**src/rtl/matrix_store_pkg.sv**
```systemverilog
// rtl/matrix_store_pkg.sv - shared constants and state encoding for the matrix store block
package matrix_store_pkg;

    localparam int ELEM_W  = 8;
    localparam int N_ELEM  = 25;
    localparam int N_WORDS = (N_ELEM + 1) / 2;
    localparam int AW      = 9;

    // A memory word carries two element slices side by side.
    localparam int WORD_W  = 16;
    localparam int HALF_W  = WORD_W / 2;

    typedef enum logic [1:0] {
        ST_IDLE   = 2'd0,
        ST_WRITE  = 2'd1,
        ST_FINISH = 2'd2
    } state_t;

    function automatic int words_for(input int n_elem);
        return (n_elem + 1) / 2;
    endfunction

endpackage

```
**src/rtl/matrix_pack_word.sv**
```systemverilog
// rtl/matrix_pack_word.sv - selects two adjacent matrix elements and packs them into one memory word
module matrix_pack_word #(
    parameter int ELEM_W = 8,
    parameter int N_ELEM = 25,
    parameter int KW     = 4
) (
    input  logic [ELEM_W*N_ELEM-1:0] matrix,
    input  logic [KW-1:0]            k,
    output logic [15:0]              word
);
    import matrix_store_pkg::*;

    logic [ELEM_W-1:0] lo;
    logic [ELEM_W-1:0] hi;

    // Element 2k goes low, 2k+1 goes high; a missing odd partner reads as zero.
    always_comb begin
        lo = '0;
        hi = '0;
        for (int i = 0; i < N_ELEM; i++) begin
            if (i == 2 * int'(k))
                lo = matrix[i*ELEM_W +: ELEM_W];
            if (i == 2 * int'(k) + 1)
                hi = matrix[i*ELEM_W +: ELEM_W];
        end
        word = {HALF_W'(hi), HALF_W'(lo)};
    end

endmodule

```
**src/rtl/matrix_store.sv**
```systemverilog
// rtl/matrix_store.sv - streams a snapshotted result matrix to memory as packed 16-bit words
module matrix_store #(
    parameter int ELEM_W = 8,
    parameter int N_ELEM = 25,
    parameter int AW     = 9
) (
    input  logic                     clk,
    input  logic                     reset,
    input  logic                     start,
    input  logic [AW-1:0]            base_addr,
    input  logic [ELEM_W*N_ELEM-1:0] matrix_C,
    input  logic                     mem_ready,
    output logic                     mem_wr,
    output logic [AW-1:0]            mem_addr,
    output logic [15:0]              mem_wdata,
    output logic                     busy,
    output logic                     done
);
    import matrix_store_pkg::*;

    localparam int NW = words_for(N_ELEM);
    localparam int KW = $clog2(NW + 1);
    localparam logic [KW-1:0] LAST_K = KW'(NW - 1);

    state_t                     state;
    logic [KW-1:0]              k;
    logic [KW-1:0]              k_next;
    logic [KW-1:0]              word_idx;
    logic [AW-1:0]              base_q;
    logic [ELEM_W*N_ELEM-1:0]   shadow;
    logic [15:0]                word;

    // While a word is on the bus the packer already looks one word ahead,
    // so the next word can be registered on the same edge the current one completes.
    assign k_next   = k + KW'(1);
    assign word_idx = mem_wr ? k_next : k;

    matrix_pack_word #(
        .ELEM_W (ELEM_W),
        .N_ELEM (N_ELEM),
        .KW     (KW)
    ) u_pack (
        .matrix (shadow),
        .k      (word_idx),
        .word   (word)
    );

    // Snapshot of the matrix taken with an accepted start; later input changes are invisible.
    always_ff @(posedge clk) begin
        if (state == ST_IDLE && start)
            shadow <= matrix_C;
    end

    // Control FSM: the first WRITE cycle loads the bus, then each accepted write advances k.
    always_ff @(posedge clk) begin
        if (reset) begin
            state     <= ST_IDLE;
            k         <= '0;
            base_q    <= '0;
            mem_wr    <= 1'b0;
            mem_addr  <= '0;
            mem_wdata <= '0;
            busy      <= 1'b0;
            done      <= 1'b0;
        end else begin
            case (state)
                ST_IDLE: begin
                    done <= 1'b0;
                    if (start) begin
                        state  <= ST_WRITE;
                        base_q <= base_addr;
                        k      <= '0;
                        busy   <= 1'b1;
                    end
                end
                ST_WRITE: begin
                    if (!mem_wr) begin
                        mem_wr    <= 1'b1;
                        mem_addr  <= base_q + AW'(k);
                        mem_wdata <= word;
                    end else if (mem_ready) begin
                        if (k == LAST_K) begin
                            state  <= ST_FINISH;
                            mem_wr <= 1'b0;
                            busy   <= 1'b0;
                            done   <= 1'b1;
                        end else begin
                            k         <= k_next;
                            mem_addr  <= base_q + AW'(k_next);
                            mem_wdata <= word;
                        end
                    end
                end
                ST_FINISH: begin
                    done  <= 1'b0;
                    state <= ST_IDLE;
                end
                default: begin
                    state  <= ST_IDLE;
                    mem_wr <= 1'b0;
                    busy   <= 1'b0;
                    done   <= 1'b0;
                end
            endcase
        end
    end

endmodule

```
**config.mk**
```make
export PLATFORM = ihp-sg13g2
export DESIGN_NAME = matrix_store
export DESIGN_NICKNAME = d
export VERILOG_FILES = /design/src/rtl/matrix_store_pkg.sv /design/src/rtl/matrix_pack_word.sv /design/src/rtl/matrix_store.sv
export SDC_FILE = /design/constraint.sdc
export NUM_CORES = 1
export LEC_CHECK = 0
export BUFFER_PORTS_ARGS = -buffer_cell sg13g2_buf_2
export CAP_MARGIN = 10
export CORE_ASPECT_RATIO = 1.2
export CORE_MARGIN = 30
export CORE_UTILIZATION = 60
export DETAILED_ROUTE_END_ITERATION = 7
export GPL_TIMING_DRIVEN = 0
export PLACE_DENSITY_LB_ADDON = 0.1
export REMOVE_ABC_BUFFERS = 1
export SLEW_MARGIN = 20
export SYNTH_ARGS = -nofsm -noshare
export SYNTH_HDL_FRONTEND = slang
export SYNTH_SLANG_ARGS = --single-unit
```
**constraint.sdc**
```tcl
create_clock -name clk -period 4.05 [get_ports clk]
set_input_delay 0.81 -clock clk [delete_from_list [all_inputs] [get_ports clk]]
set_output_delay 0.81 -clock clk [all_outputs]
set_load 0.02 [all_outputs]
```
==> results.py, run 1 <==
metrics = {
    "status": {
        "outcome": "finished clean",
    },
    "final_layout": {
        "fillers": 1344,
        "regArea_um2": 11900,
        "layout.nets": 1652,
        "multi_input_area_um2": 7500,
        "drive_gt1_share_pct": 20.6,
        "n_antenna_cell": 0,
        "areaGrowthSynthToFinish_pct": 26.9,
    },
    "power_and_ir_drop": {
        "sw_frac_of_total_pct": 16.4,
        "power.share.clock_pct": 32.5,
        "combPwrFrac_pct": 8.1,
        "seqPwrFrac_pct": 59.4,
        "power_switching_w": 0.00103,
        "p_per_area_nw_per_um2": 243,
        "power_leakage_nw": 680,
        "ir_worst_vdd_mv": 5.22,
        "intPower_w": 0.00524,
    },
    "routing": {
        "wl_metal2_um": 25300,
        "firstDrtPassIters": 4,
        "wl_metal3_um": 22000,
        "drtAntennaViolNets": 0,
        "dr_wl_metal4_um": 1880,
        "wl_per_cell_um": 34.2,
        "drtIter0Drc": 501,
        "via_per_inst": 5.81,
        "drc": 0,
        "wl_um": 49300,
        "vias": 8357,
    },
    "floorplan": {
        "rows": 53,
        "io_pins": 241,
        "die_area_um2": 59600,
        "start_util_pct": 60.5,
        "tap_cells": 0,
        "core_region_area_um2": 33600,
        "die_h_um": 261,
        "die_w_um": 228,
    },
    "yosys": {
        "synth_comb_area_leader": "multiplexers",
        "yosysSeqAreaShare_pct": 58.7,
        "synthTopCellsByCount": "dfrbpq_1, mux2_1, a22oi_1, nand2_1, a21oi_1",
        "syn_area_per_cell_um2": 22.6,
        "syn_inst": 900,
        "synth-seq-cells": 243,
        "synth_xor_area_share_pct": 0.572,
        "synth_compound_area_share_pct": 9.31,
        "synth.most_common_cell": "dfrbpq_1",
        "yosys_warnings": 1,
        "synth_top_area_share_pct": 58.7,
        "synthTopCellsByArea": "dfrbpq_1, mux2_1, a22oi_1",
        "synth_flop_cell": "dfrbpq_1",
        "synthSimpleGateAreaFrac_pct": 8.90,
        "syn-cell-area_um2": 20300,
        "yosysTopAreaCell": "dfrbpq_1",
        "synth.mux.area_fraction_pct": 18.1,
        "synth_cell_type_count": 33,
    },
    "placement": {
        "port_buffers": 240,
        "hpwl_um": 39000,
        "pre_cts_ws_ns": 1.63,
        "gp_congestion": 0.553,
    },
    "critical_path": {
        "cp-end-kind": "register",
        "critPathMaxFanout": 8,
        "r2r-start": "mem_wr",
        "critical_path_required_ns": 4.21,
        "critPathKind": "register to register",
        "startpoint": "mem_wr",
        "crit_arrival_ns": 2.39,
        "crit_path_start_kind": "register",
    },
    "sta": {
        "fin_setup_tns_ns": 0,
        "tightestPinTransition_ns": 0.420,
        "setup_viol": 0,
        "period_share_pct": 55.0,
        "finClkSkew_ns": 0.00768,
        "post-route-min-period_ns": 2.23,
        "fmax_mhz": 449,
        "whs_ns": 0.290,
        "rsz0062_at_grt": "false",
        "max-slew-margin-rel_pct": 83.2,
        "timing.final.ws_setup_ns": 1.82,
        "hold_violations": 0,
        "maxSlewViolCount": 0,
        "drv_fanout": 0,
    },
    "clock_tree": {
        "hold_buffers": 0,
        "cts_buffer_depth": 3,
        "cts_sinks": 243,
        "clk_latency_ns": 0.29,
        "cts_buffers": 40,
        "cts_tree": "built",
        "cts_setup_buffers": 0,
        "htreeDepth": 3,
        "cts-resized-gates": 0,
        "clkSlewWorstSetupHoldPaths_ns": 0.03,
        "cts-root-buf": "buf_8",
    },
    "min_path": {
        "hold_start": "mem_addr[3]",
        "hold_class": "register to register",
    },
    "global_route": {
        "grt_max_degree": 9,
        "grtUsageTotal_pct": 10.7,
        "overflow": 0,
        "grt_pass1_vias": 8726,
        "antenna_found_initial": 0,
        "grt_pass1_wl_um": 69700,
    },
    "job": {
        "maxCapViolCount": 0,
    },
}
## critical path, cell delays in order, from the launching register on
cell and delay (ns):
dfrbpq_1 0.20, buf_1 0.18, xnor2_1 0.31, nor4_2 0.34, buf_1 0.39, buf_1 0.32, a22oi_1 0.14, and4_1 0.14
a21oi_2 0.08
## cell usage in the layout (no fill, tap or decap), types with 3 or more instances in the layout
| cell type | count |
|---|---|
| nand4_1 | 4 |
| or3_1 | 5 |
| a21oi_1 | 49 |
| inv_1 | 9 |
| buf_8 | 9 |
| a21oi_2 | 5 |
| nor4_2 | 6 |
| nor3_1 | 7 |
| nand2b_1 | 5 |
| a21o_1 | 3 |
| buf_16 | 33 |
| nor2b_1 | 5 |
| buf_1 | 89 |
| dfrbpq_1 | 243 |
| xnor2_1 | 8 |
| nor2_1 | 15 |
| and2_1 | 27 |
| a22oi_1 | 63 |
| nand3_1 | 16 |
| a221oi_1 | 23 |
| o21ai_1 | 35 |
| tiehi | 243 |
| and3_1 | 12 |
| mux2_1 | 203 |
| nor4_1 | 4 |
| nand2_1 | 52 |
| buf_2 | 240 |
| and4_1 | 19 |
## logic make-up (layout without fill, tap and decap cells)
family / Yosys count / in the layout
DFF: 243 / 243
xor gates and xnor gates: 8 / 8
other: 1 / 243
AOI/OAI and AO/OA: 178 / 178
muxes: 203 / 203
and+or+nand+nor: 183 / 183
buffers and inverters: 84 / 381
## through the flow
step	power (W)	cells	cell area [um2]	util, %
4_1_cts	0.00627	1439	25800	76.7
2_1_floorplan	0.00427	1068	21200	-
6_report	0.00627	1439	25800	76.7
3_5_place_dp	0.00424	1397	24000	71.6
5_1_grt	0.00642	1439	25800	76.7
3_3_place_gp	0.00454	1308	23400	69.7
## layout make-up
cell class                 count  share of cell area [%]
inverter                      10                   0.218
clock buffer                  42                    6.64
sequential                   243                    46.2
timing repair buffer         329                    11.0
multi-input combinational    572                    29.1
tie                          243                    6.85
## registers in the layout, indices dropped and copies added (netlist names)
name / flops
base_q: 9
busy: 1
done: 1
k: 4
mem_addr: 9
mem_wdata: 16
mem_wr: 1
shadow: 200
state: 2
## metal layers
layer | GRT usage [%] | up-vias | share of wire (%)
Metal4 | 0.509 | 4 | 3.8
Metal3 | 17.0 | 217 | 45
Metal2 | 26.3 | 3798 | 51
Metal1 | - | 4338 | -
Metal5 | 0 | - | 0.039
## power by group through the flow
stage | combinational [W] | sequential (W) | clock, W
after detailed placement | 0.000497 | 0.00374 | 0
final | 0.000505 | 0.00372 | 0.00204
after CTS | 0.000501 | 0.00372 | 0.00205
after global routing | 0.000547 | 0.00375 | 0.00213
after global placement | 0.000802 | 0.00373 | 0
after floorplan | 0.000557 | 0.00371 | 0
## worst paths after layout
path / slack, ns / endpoint / depth (start not counted)
worst max-delay path: 1.82 / mem_wdata[5] / 8
worst min register to register: 0.29 / mem_addr[3] / 2
worst min-delay path: 0.29 / mem_addr[3] / 2
worst max register to register: 1.82 / mem_wdata[5] / 8
Note: power is estimated with default switching activity, not from simulation.
==> run 2: changes to the inputs <==
- ABC_AREA: unset -> 1
- CORE_UTILIZATION: 60 -> 50
- clock period: 4.05 -> 2.05 ns (I/O delays scaled with it)
==> run 2 against run 1 <==
Against the previous run: synthesized cell count grew 9.1%; synthesized area shrank 1.6%; non-clock buffer count grew 1; clock power grew 98%; combinational power grew to 2.5 times the previous value; die area grew 14%; register-to-register slack lost 1.7 ns; highest routed layer is now Metal4; first-iteration DRC count shrank 16%; worst setup slack lost 1.7 ns; clock skew shrank 0.0016 ns; routed wire length grew 0.17%.
==> results.py, run 2 <==
metrics = {
    "status": {
        "outcome": "finished clean",
    },
    "sta": {
        "period_share_pct": 91.9,
        "max-slew-margin-rel_pct": 88.7,
        "setup_viol": 0,
        "post-route-min-period_ns": 1.88,
        "maxSlewViolCount": 0,
        "tightestPinTransition_ns": 0.283,
        "finClkSkew_ns": 0.00610,
        "hold_violations": 0,
        "drv_fanout": 0,
        "fmax_mhz": 531,
    },
    "power_and_ir_drop": {
        "ir_worst_vdd_mv": 7.12,
        "power_leakage_nw": 1000,
        "p_per_area_nw_per_um2": 491,
        "total_power_w": 0.0127,
    },
    "floorplan": {
        "tap_cells": 0,
        "die_area_um2": 67600,
        "rows": 57,
        "die_h_um": 279,
        "die_w_um": 242,
        "start_util_pct": 51.0,
        "core_region_area_um2": 39200,
        "io_pins": 241,
    },
    "critical_path": {
        "cpPeakStageDelay_ns": 0.25,
        "critical_path_required_ns": 2.22,
        "critPathMaxFanout": 8,
        "crit_arrival_ns": 2.06,
        "critPathKind": "register to register",
        "rr_worst_depth": 13,
        "cp-end-kind": "register",
        "crit_path_start_kind": "register",
        "slowest_stage": "dfrbpq_1",
        "worstPathCellList": "nand3_1, xnor2_1, nand2_2, nand2_2, nand2_2, nor2b_1, buf_4, inv_2, nor2b_1, nor4_2, nand3_1, nor2_1, nor2_1",
        "cpMostUsedCell": "nand2_2",
        "crit_cells": 13,
        "crit_buf_inv": 2,
        "crit_family": "simple AND/OR/NAND/NOR gates",
    },
    "yosys": {
        "syn-cell-area_um2": 20000,
        "synth.most_common_cell": "dfrbpq_1",
        "yosysTopAreaCell": "dfrbpq_1",
        "syn_inst": 982,
        "synth-seq-cells": 243,
        "synth_cell_type_count": 32,
        "synthTopCellsByArea": "dfrbpq_1, mux2_1, nand2_1",
        "syn_area_per_cell_um2": 20.3,
        "yosys_warnings": 1,
        "synth_flop_cell": "dfrbpq_1",
        "yosysSeqAreaShare_pct": 59.6,
        "synth_top_area_share_pct": 59.6,
        "synthTopCellsByCount": "dfrbpq_1, mux2_1, nand2_1, o21ai_1, inv_1",
    },
    "min_path": {
        "hold_class": "input pin to register",
        "hold_depth": 3,
    },
    "final_layout": {
        "final_cell_mix": "buf_2, dfrbpq_1, tiehi, mux2_1, nand2_1",
        "final_core_util_pct": 65.9,
        "largest_register_ffs": 200,
        "fillers": 1923,
        "areaGrowthSynthToFinish_pct": 29.3,
        "regArea_um2": 11900,
        "regMostFlops": "shadow",
        "drive_gt1_share_pct": 22.2,
        "layout.nets": 1756,
        "multi_input_area_um2": 7160,
        "layout_commonest_cell": "buf_2",
        "n_antenna_cell": 0,
        "top_regs": "shadow x200, mem_wdata x16",
    },
    "clock_tree": {
        "clkSlewWorstSetupHoldPaths_ns": 0.02,
        "cts_buffers": 40,
        "cts_tree": "built",
        "cts-root-buf": "buf_8",
        "cts_buffer_depth": 3,
        "clk_latency_ns": 0.29,
        "htreeDepth": 3,
        "cts_sinks": 243,
    },
    "placement": {
        "gp_congestion": 0.537,
        "port_buffers": 240,
        "hpwl_um": 39600,
    },
    "job": {
        "maxCapViolCount": 0,
    },
    "routing": {
        "drc": 0,
        "wl_per_cell_um": 32.0,
        "via_per_inst": 5.41,
        "firstDrtPassIters": 4,
        "vias": 8350,
        "drtIter0Drc": 420,
        "drtAntennaViolNets": 0,
        "wl_um": 49300,
    },
    "global_route": {
        "grt_max_degree": 9,
        "grtUsageTotal_pct": 9.49,
        "grt_pass1_wl_um": 69400,
        "metal2_usage_pct": 23.0,
        "grt_use_metal4_pct": 0.0515,
        "metal3_usage_pct": 15.7,
        "grt_busiest_layer": "Metal2",
        "overflow": 0,
        "grt_pass1_vias": 8781,
        "antenna_found_initial": 0,
    },
}
run 2: cell count changes after synthesis, moves of 33 or more:
cell / before / now
inv_1: 9 / 65
nand2_1: 52 / 106
o21ai_1: 35 / 71
mux2_1: 203 / 169
nor2_1: 15 / 48
nor2b_1: 5 / 38
run 2: what timing repair did:
action / CTS / global route
gates resized for setup: 15 / 23
hold buffers: 0 / 0
setup buffers: 2 / 12
pin swaps: 1 / 4
endpoints found under the hold margin: 0 / 0
endpoints found under the setup margin: 16 / 23
run 2: worst paths after layout:
path,start,to,slack [ns]
worst max-delay path,k[0],mem_wdata[7],0.17
worst max register to register,k[0],mem_wdata[7],0.17
worst min-delay path,matrix_C[38],shadow[38],0.28
worst min register to register,done,done,0.29
run 2: layer usage:
layer / part of all wire, % / wire length (um)
Metal5: 0 / 0
Metal4: 1.9 / 917
Metal3: 46 / 22500
Metal2: 53 / 25900
run 2: layout make-up:
class | count | area share, %
inverters | 70 | 1.56
tie cells | 243 | 6.83
repair buffers | 330 | 11.2
multi-input cells | 615 | 27.7
clock buffers | 42 | 6.62
flip-flops and latches | 243 | 46.1
run 2: metrics by stage:
stage	setup TNS, ns	hold slack (ns)	cell area (um2)	std cells	worst slack, ns
final	0	0.282	25800	1543	0.166
after global routing	-0.00327	0.241	25800	1543	-0.00236
after CTS	0	0.252	25700	1531	0.00398
after detailed placement	-3.83	0.284	23900	1487	-0.304
after global placement	-802.95	0.282	23300	1411	-5.10
after floorplan	-466.93	0.277	21200	1171	-3.14
run 2: kinds of logic (layout without fill, tap and decap cells):
family,Yosys count,in the layout,share of synthesized area (%)
AND/OR/NAND/NOR,278,278,11.8
flip-flops,243,243,59.6
multiplexers,169,169,15.4
AO/OA/AOI/OAI,159,159,7.73
buffers and inverters,123,442,4.81
XOR/XNOR,9,9,0.654
other,1,243,0.0363
run 2: report_power, final:
part           internal [W]  switching, W
sequential          0.00715      0.000208
combinational      0.000654      0.000629
clock               0.00266       0.00138
total                0.0105       0.00222
run 2: worst register-to-register path, stage by stage, from the launching register on:
cell and delay, ns:
dfrbpq_1 0.25, nand3_1 0.17, xnor2_1 0.15, nand2_2 0.04, nand2_2 0.14, nand2_2 0.09
nor2b_1 0.10, buf_4 0.15, inv_2 0.07, nor2b_1 0.06, nor4_2 0.25, nand3_1 0.12
nor2_1 0.10, nor2_1 0.05
==> run 3: changes to the inputs <==
- CELL_PAD_IN_SITES_DETAIL_PLACEMENT: unset -> 1
- CELL_PAD_IN_SITES_GLOBAL_PLACEMENT: unset -> 1
- CORE_UTILIZATION: 50 -> 41
==> run 3 against run 2 <==
Against the previous run: via count increased by 0.23%; count of clock-buffer cells in the layout did not move; routed wire length rose by 11%; global-route usage shrank 0.55 points; largest cell class unchanged; highest routed layer unchanged.
==> results.py, run 3 (synthesis gave the netlist of run 2 again) <==
metrics = {
    "final_layout": {
        "largest_register_ffs": 200,
        "drive_gt1_share_pct": 22.3,
        "layout.nets": 1756,
        "n_antenna_cell": 0,
        "areaGrowthSynthToFinish_pct": 29.4,
        "regMostFlops": "shadow",
        "layout_commonest_cell": "buf_2",
        "final_core_util_pct": 54.0,
        "final_cell_mix": "buf_2, dfrbpq_1, tiehi, mux2_1, nand2_1",
        "top_regs": "shadow x200, mem_wdata x16",
        "fillers": 3103,
        "layout.cells.non_filler": 1543,
    },
    "critical_path": {
        "crit_arrival_ns": 2.07,
        "cp-end-kind": "register",
        "crit_path_start_kind": "register",
        "critPathMaxFanout": 8,
        "critPathKind": "register to register",
        "critical_path_required_ns": 2.23,
        "regToRegSetupSlack_ns": 0.16,
    },
    "clock_tree": {
        "cts_buffer_depth": 3,
        "clkSlewWorstSetupHoldPaths_ns": 0.03,
        "cts_sinks": 243,
        "cts_buffers": 40,
        "cts_tree": "built",
        "hold_buffers": 0,
        "cts-root-buf": "buf_8",
        "htreeDepth": 3,
        "clk_latency_ns": 0.30,
    },
    "job": {
        "maxCapViolCount": 0,
    },
    "min_path": {
        "hold_class": "input pin to register",
    },
    "placement": {
        "dp.cells": 1487,
        "port_buffers": 240,
        "hpwl_um": 43600,
        "gp_congestion": 0.541,
    },
    "sta": {
        "rsz0062_at_grt": "false",
        "max-slew-margin-rel_pct": 87.5,
        "hold_violations": 0,
        "setup_viol": 0,
        "drv_fanout": 0,
        "finClkSkew_ns": 0.00945,
        "whs_ns": 0.278,
        "post-route-min-period_ns": 1.89,
        "fin_setup_tns_ns": 0,
        "period_share_pct": 92.1,
        "fmax_mhz": 530,
        "maxSlewViolCount": 0,
        "tightestPinTransition_ns": 0.312,
    },
    "power_and_ir_drop": {
        "total_power_w": 0.0128,
        "ir_worst_vdd_mv": 14.5,
        "p_per_area_nw_per_um2": 494,
        "power_leakage_nw": 1410,
    },
    "routing": {
        "wl_metal2_um": 29700,
        "vias": 8369,
        "wl_um": 54600,
        "firstDrtPassIters": 4,
        "drc": 0,
        "wl_metal3_um": 24500,
        "drtIter0Drc": 377,
        "wl_per_cell_um": 35.4,
        "via_per_inst": 5.42,
        "drtAntennaViolNets": 0,
        "dr_wl_metal4_um": 438,
        "top_layer_used": "Metal4",
    },
    "global_route": {
        "grt_pass1_vias": 9210,
        "grtUsageTotal_pct": 8.94,
        "antenna_found_initial": 0,
        "overflow": 0,
        "grt_pass1_wl_um": 76500,
        "grt_max_degree": 9,
    },
    "floorplan": {
        "tap_cells": 0,
        "io_pins": 241,
        "die_area_um2": 78900,
        "rows": 63,
        "core_region_area_um2": 47900,
        "die_w_um": 262,
        "die_h_um": 302,
        "start_util_pct": 41.7,
    },
    "status": {
        "outcome": "finished clean",
    },
}
[run 3: layout make-up]
class                           count  area [um2]  share of cell area, %
Sequential cell                   243       11900                   46.1
Tie cell                          243        1760                   6.82
Clock buffer                       42        1710                   6.61
Timing Repair Buffer              330        2920                   11.3
Inverter                           70         401                   1.55
Multi-Input combinational cell    615        7150                   27.7
[run 3: where the power goes]
part / total, W / internal (W) / switching (W)
Clock: 0.00407 / 0.00266 / 0.00142
Combinational: 0.00132 / 0.000659 / 0.000659
Sequential: 0.00736 / 0.00715 / 0.000216
[run 3: worst paths after layout]
path	start	endpoint	depth (start not counted)
worst min-delay path	matrix_C[71]	shadow[71]	3
worst min register to register	done	done	2
worst max-delay path	k[0]	mem_wdata[0]	14
worst max register to register	k[0]	mem_wdata[0]	14
[run 3: repair_timing]
item                                    4_1_cts  5_1_grt
setup buffers                                 2       12
pin swaps                                     1        3
resized for setup                            28       14
hold endpoints to repair                      0        0
endpoints found under the setup margin       17       22
[run 3: per-layer routing]
metal / global-route usage [%] / vias up
Metal3: 14.5 / 59
Metal1: - / 4466
Metal2: 22.0 / 3844
Metal4: 0.0330 / 0
Metal5: 0 / -
[run 3: critical path, cell delays in order (launching register included)]
cell	delay (ns)
dfrbpq_1	0.26
inv_1	0.09
nand2_2	0.05
nor3_1	0.04
inv_1	0.06
nand2_1	0.07
a21oi_2	0.15
buf_4	0.20
inv_1	0.15
buf_4	0.16
buf_4	0.14
nor3_1	0.16
nand4_1	0.12
nor2_1	0.08
nor2_1	0.04
[run 3: metrics by stage]
step                cell area (um2)  worst slack (ns)
floorplan                     21200             -3.14
global placement              23300             -5.62
detailed placement            23900            -0.444
CTS                           25700           -0.0128
global route                  25800            0.0162
finish                        25800             0.162
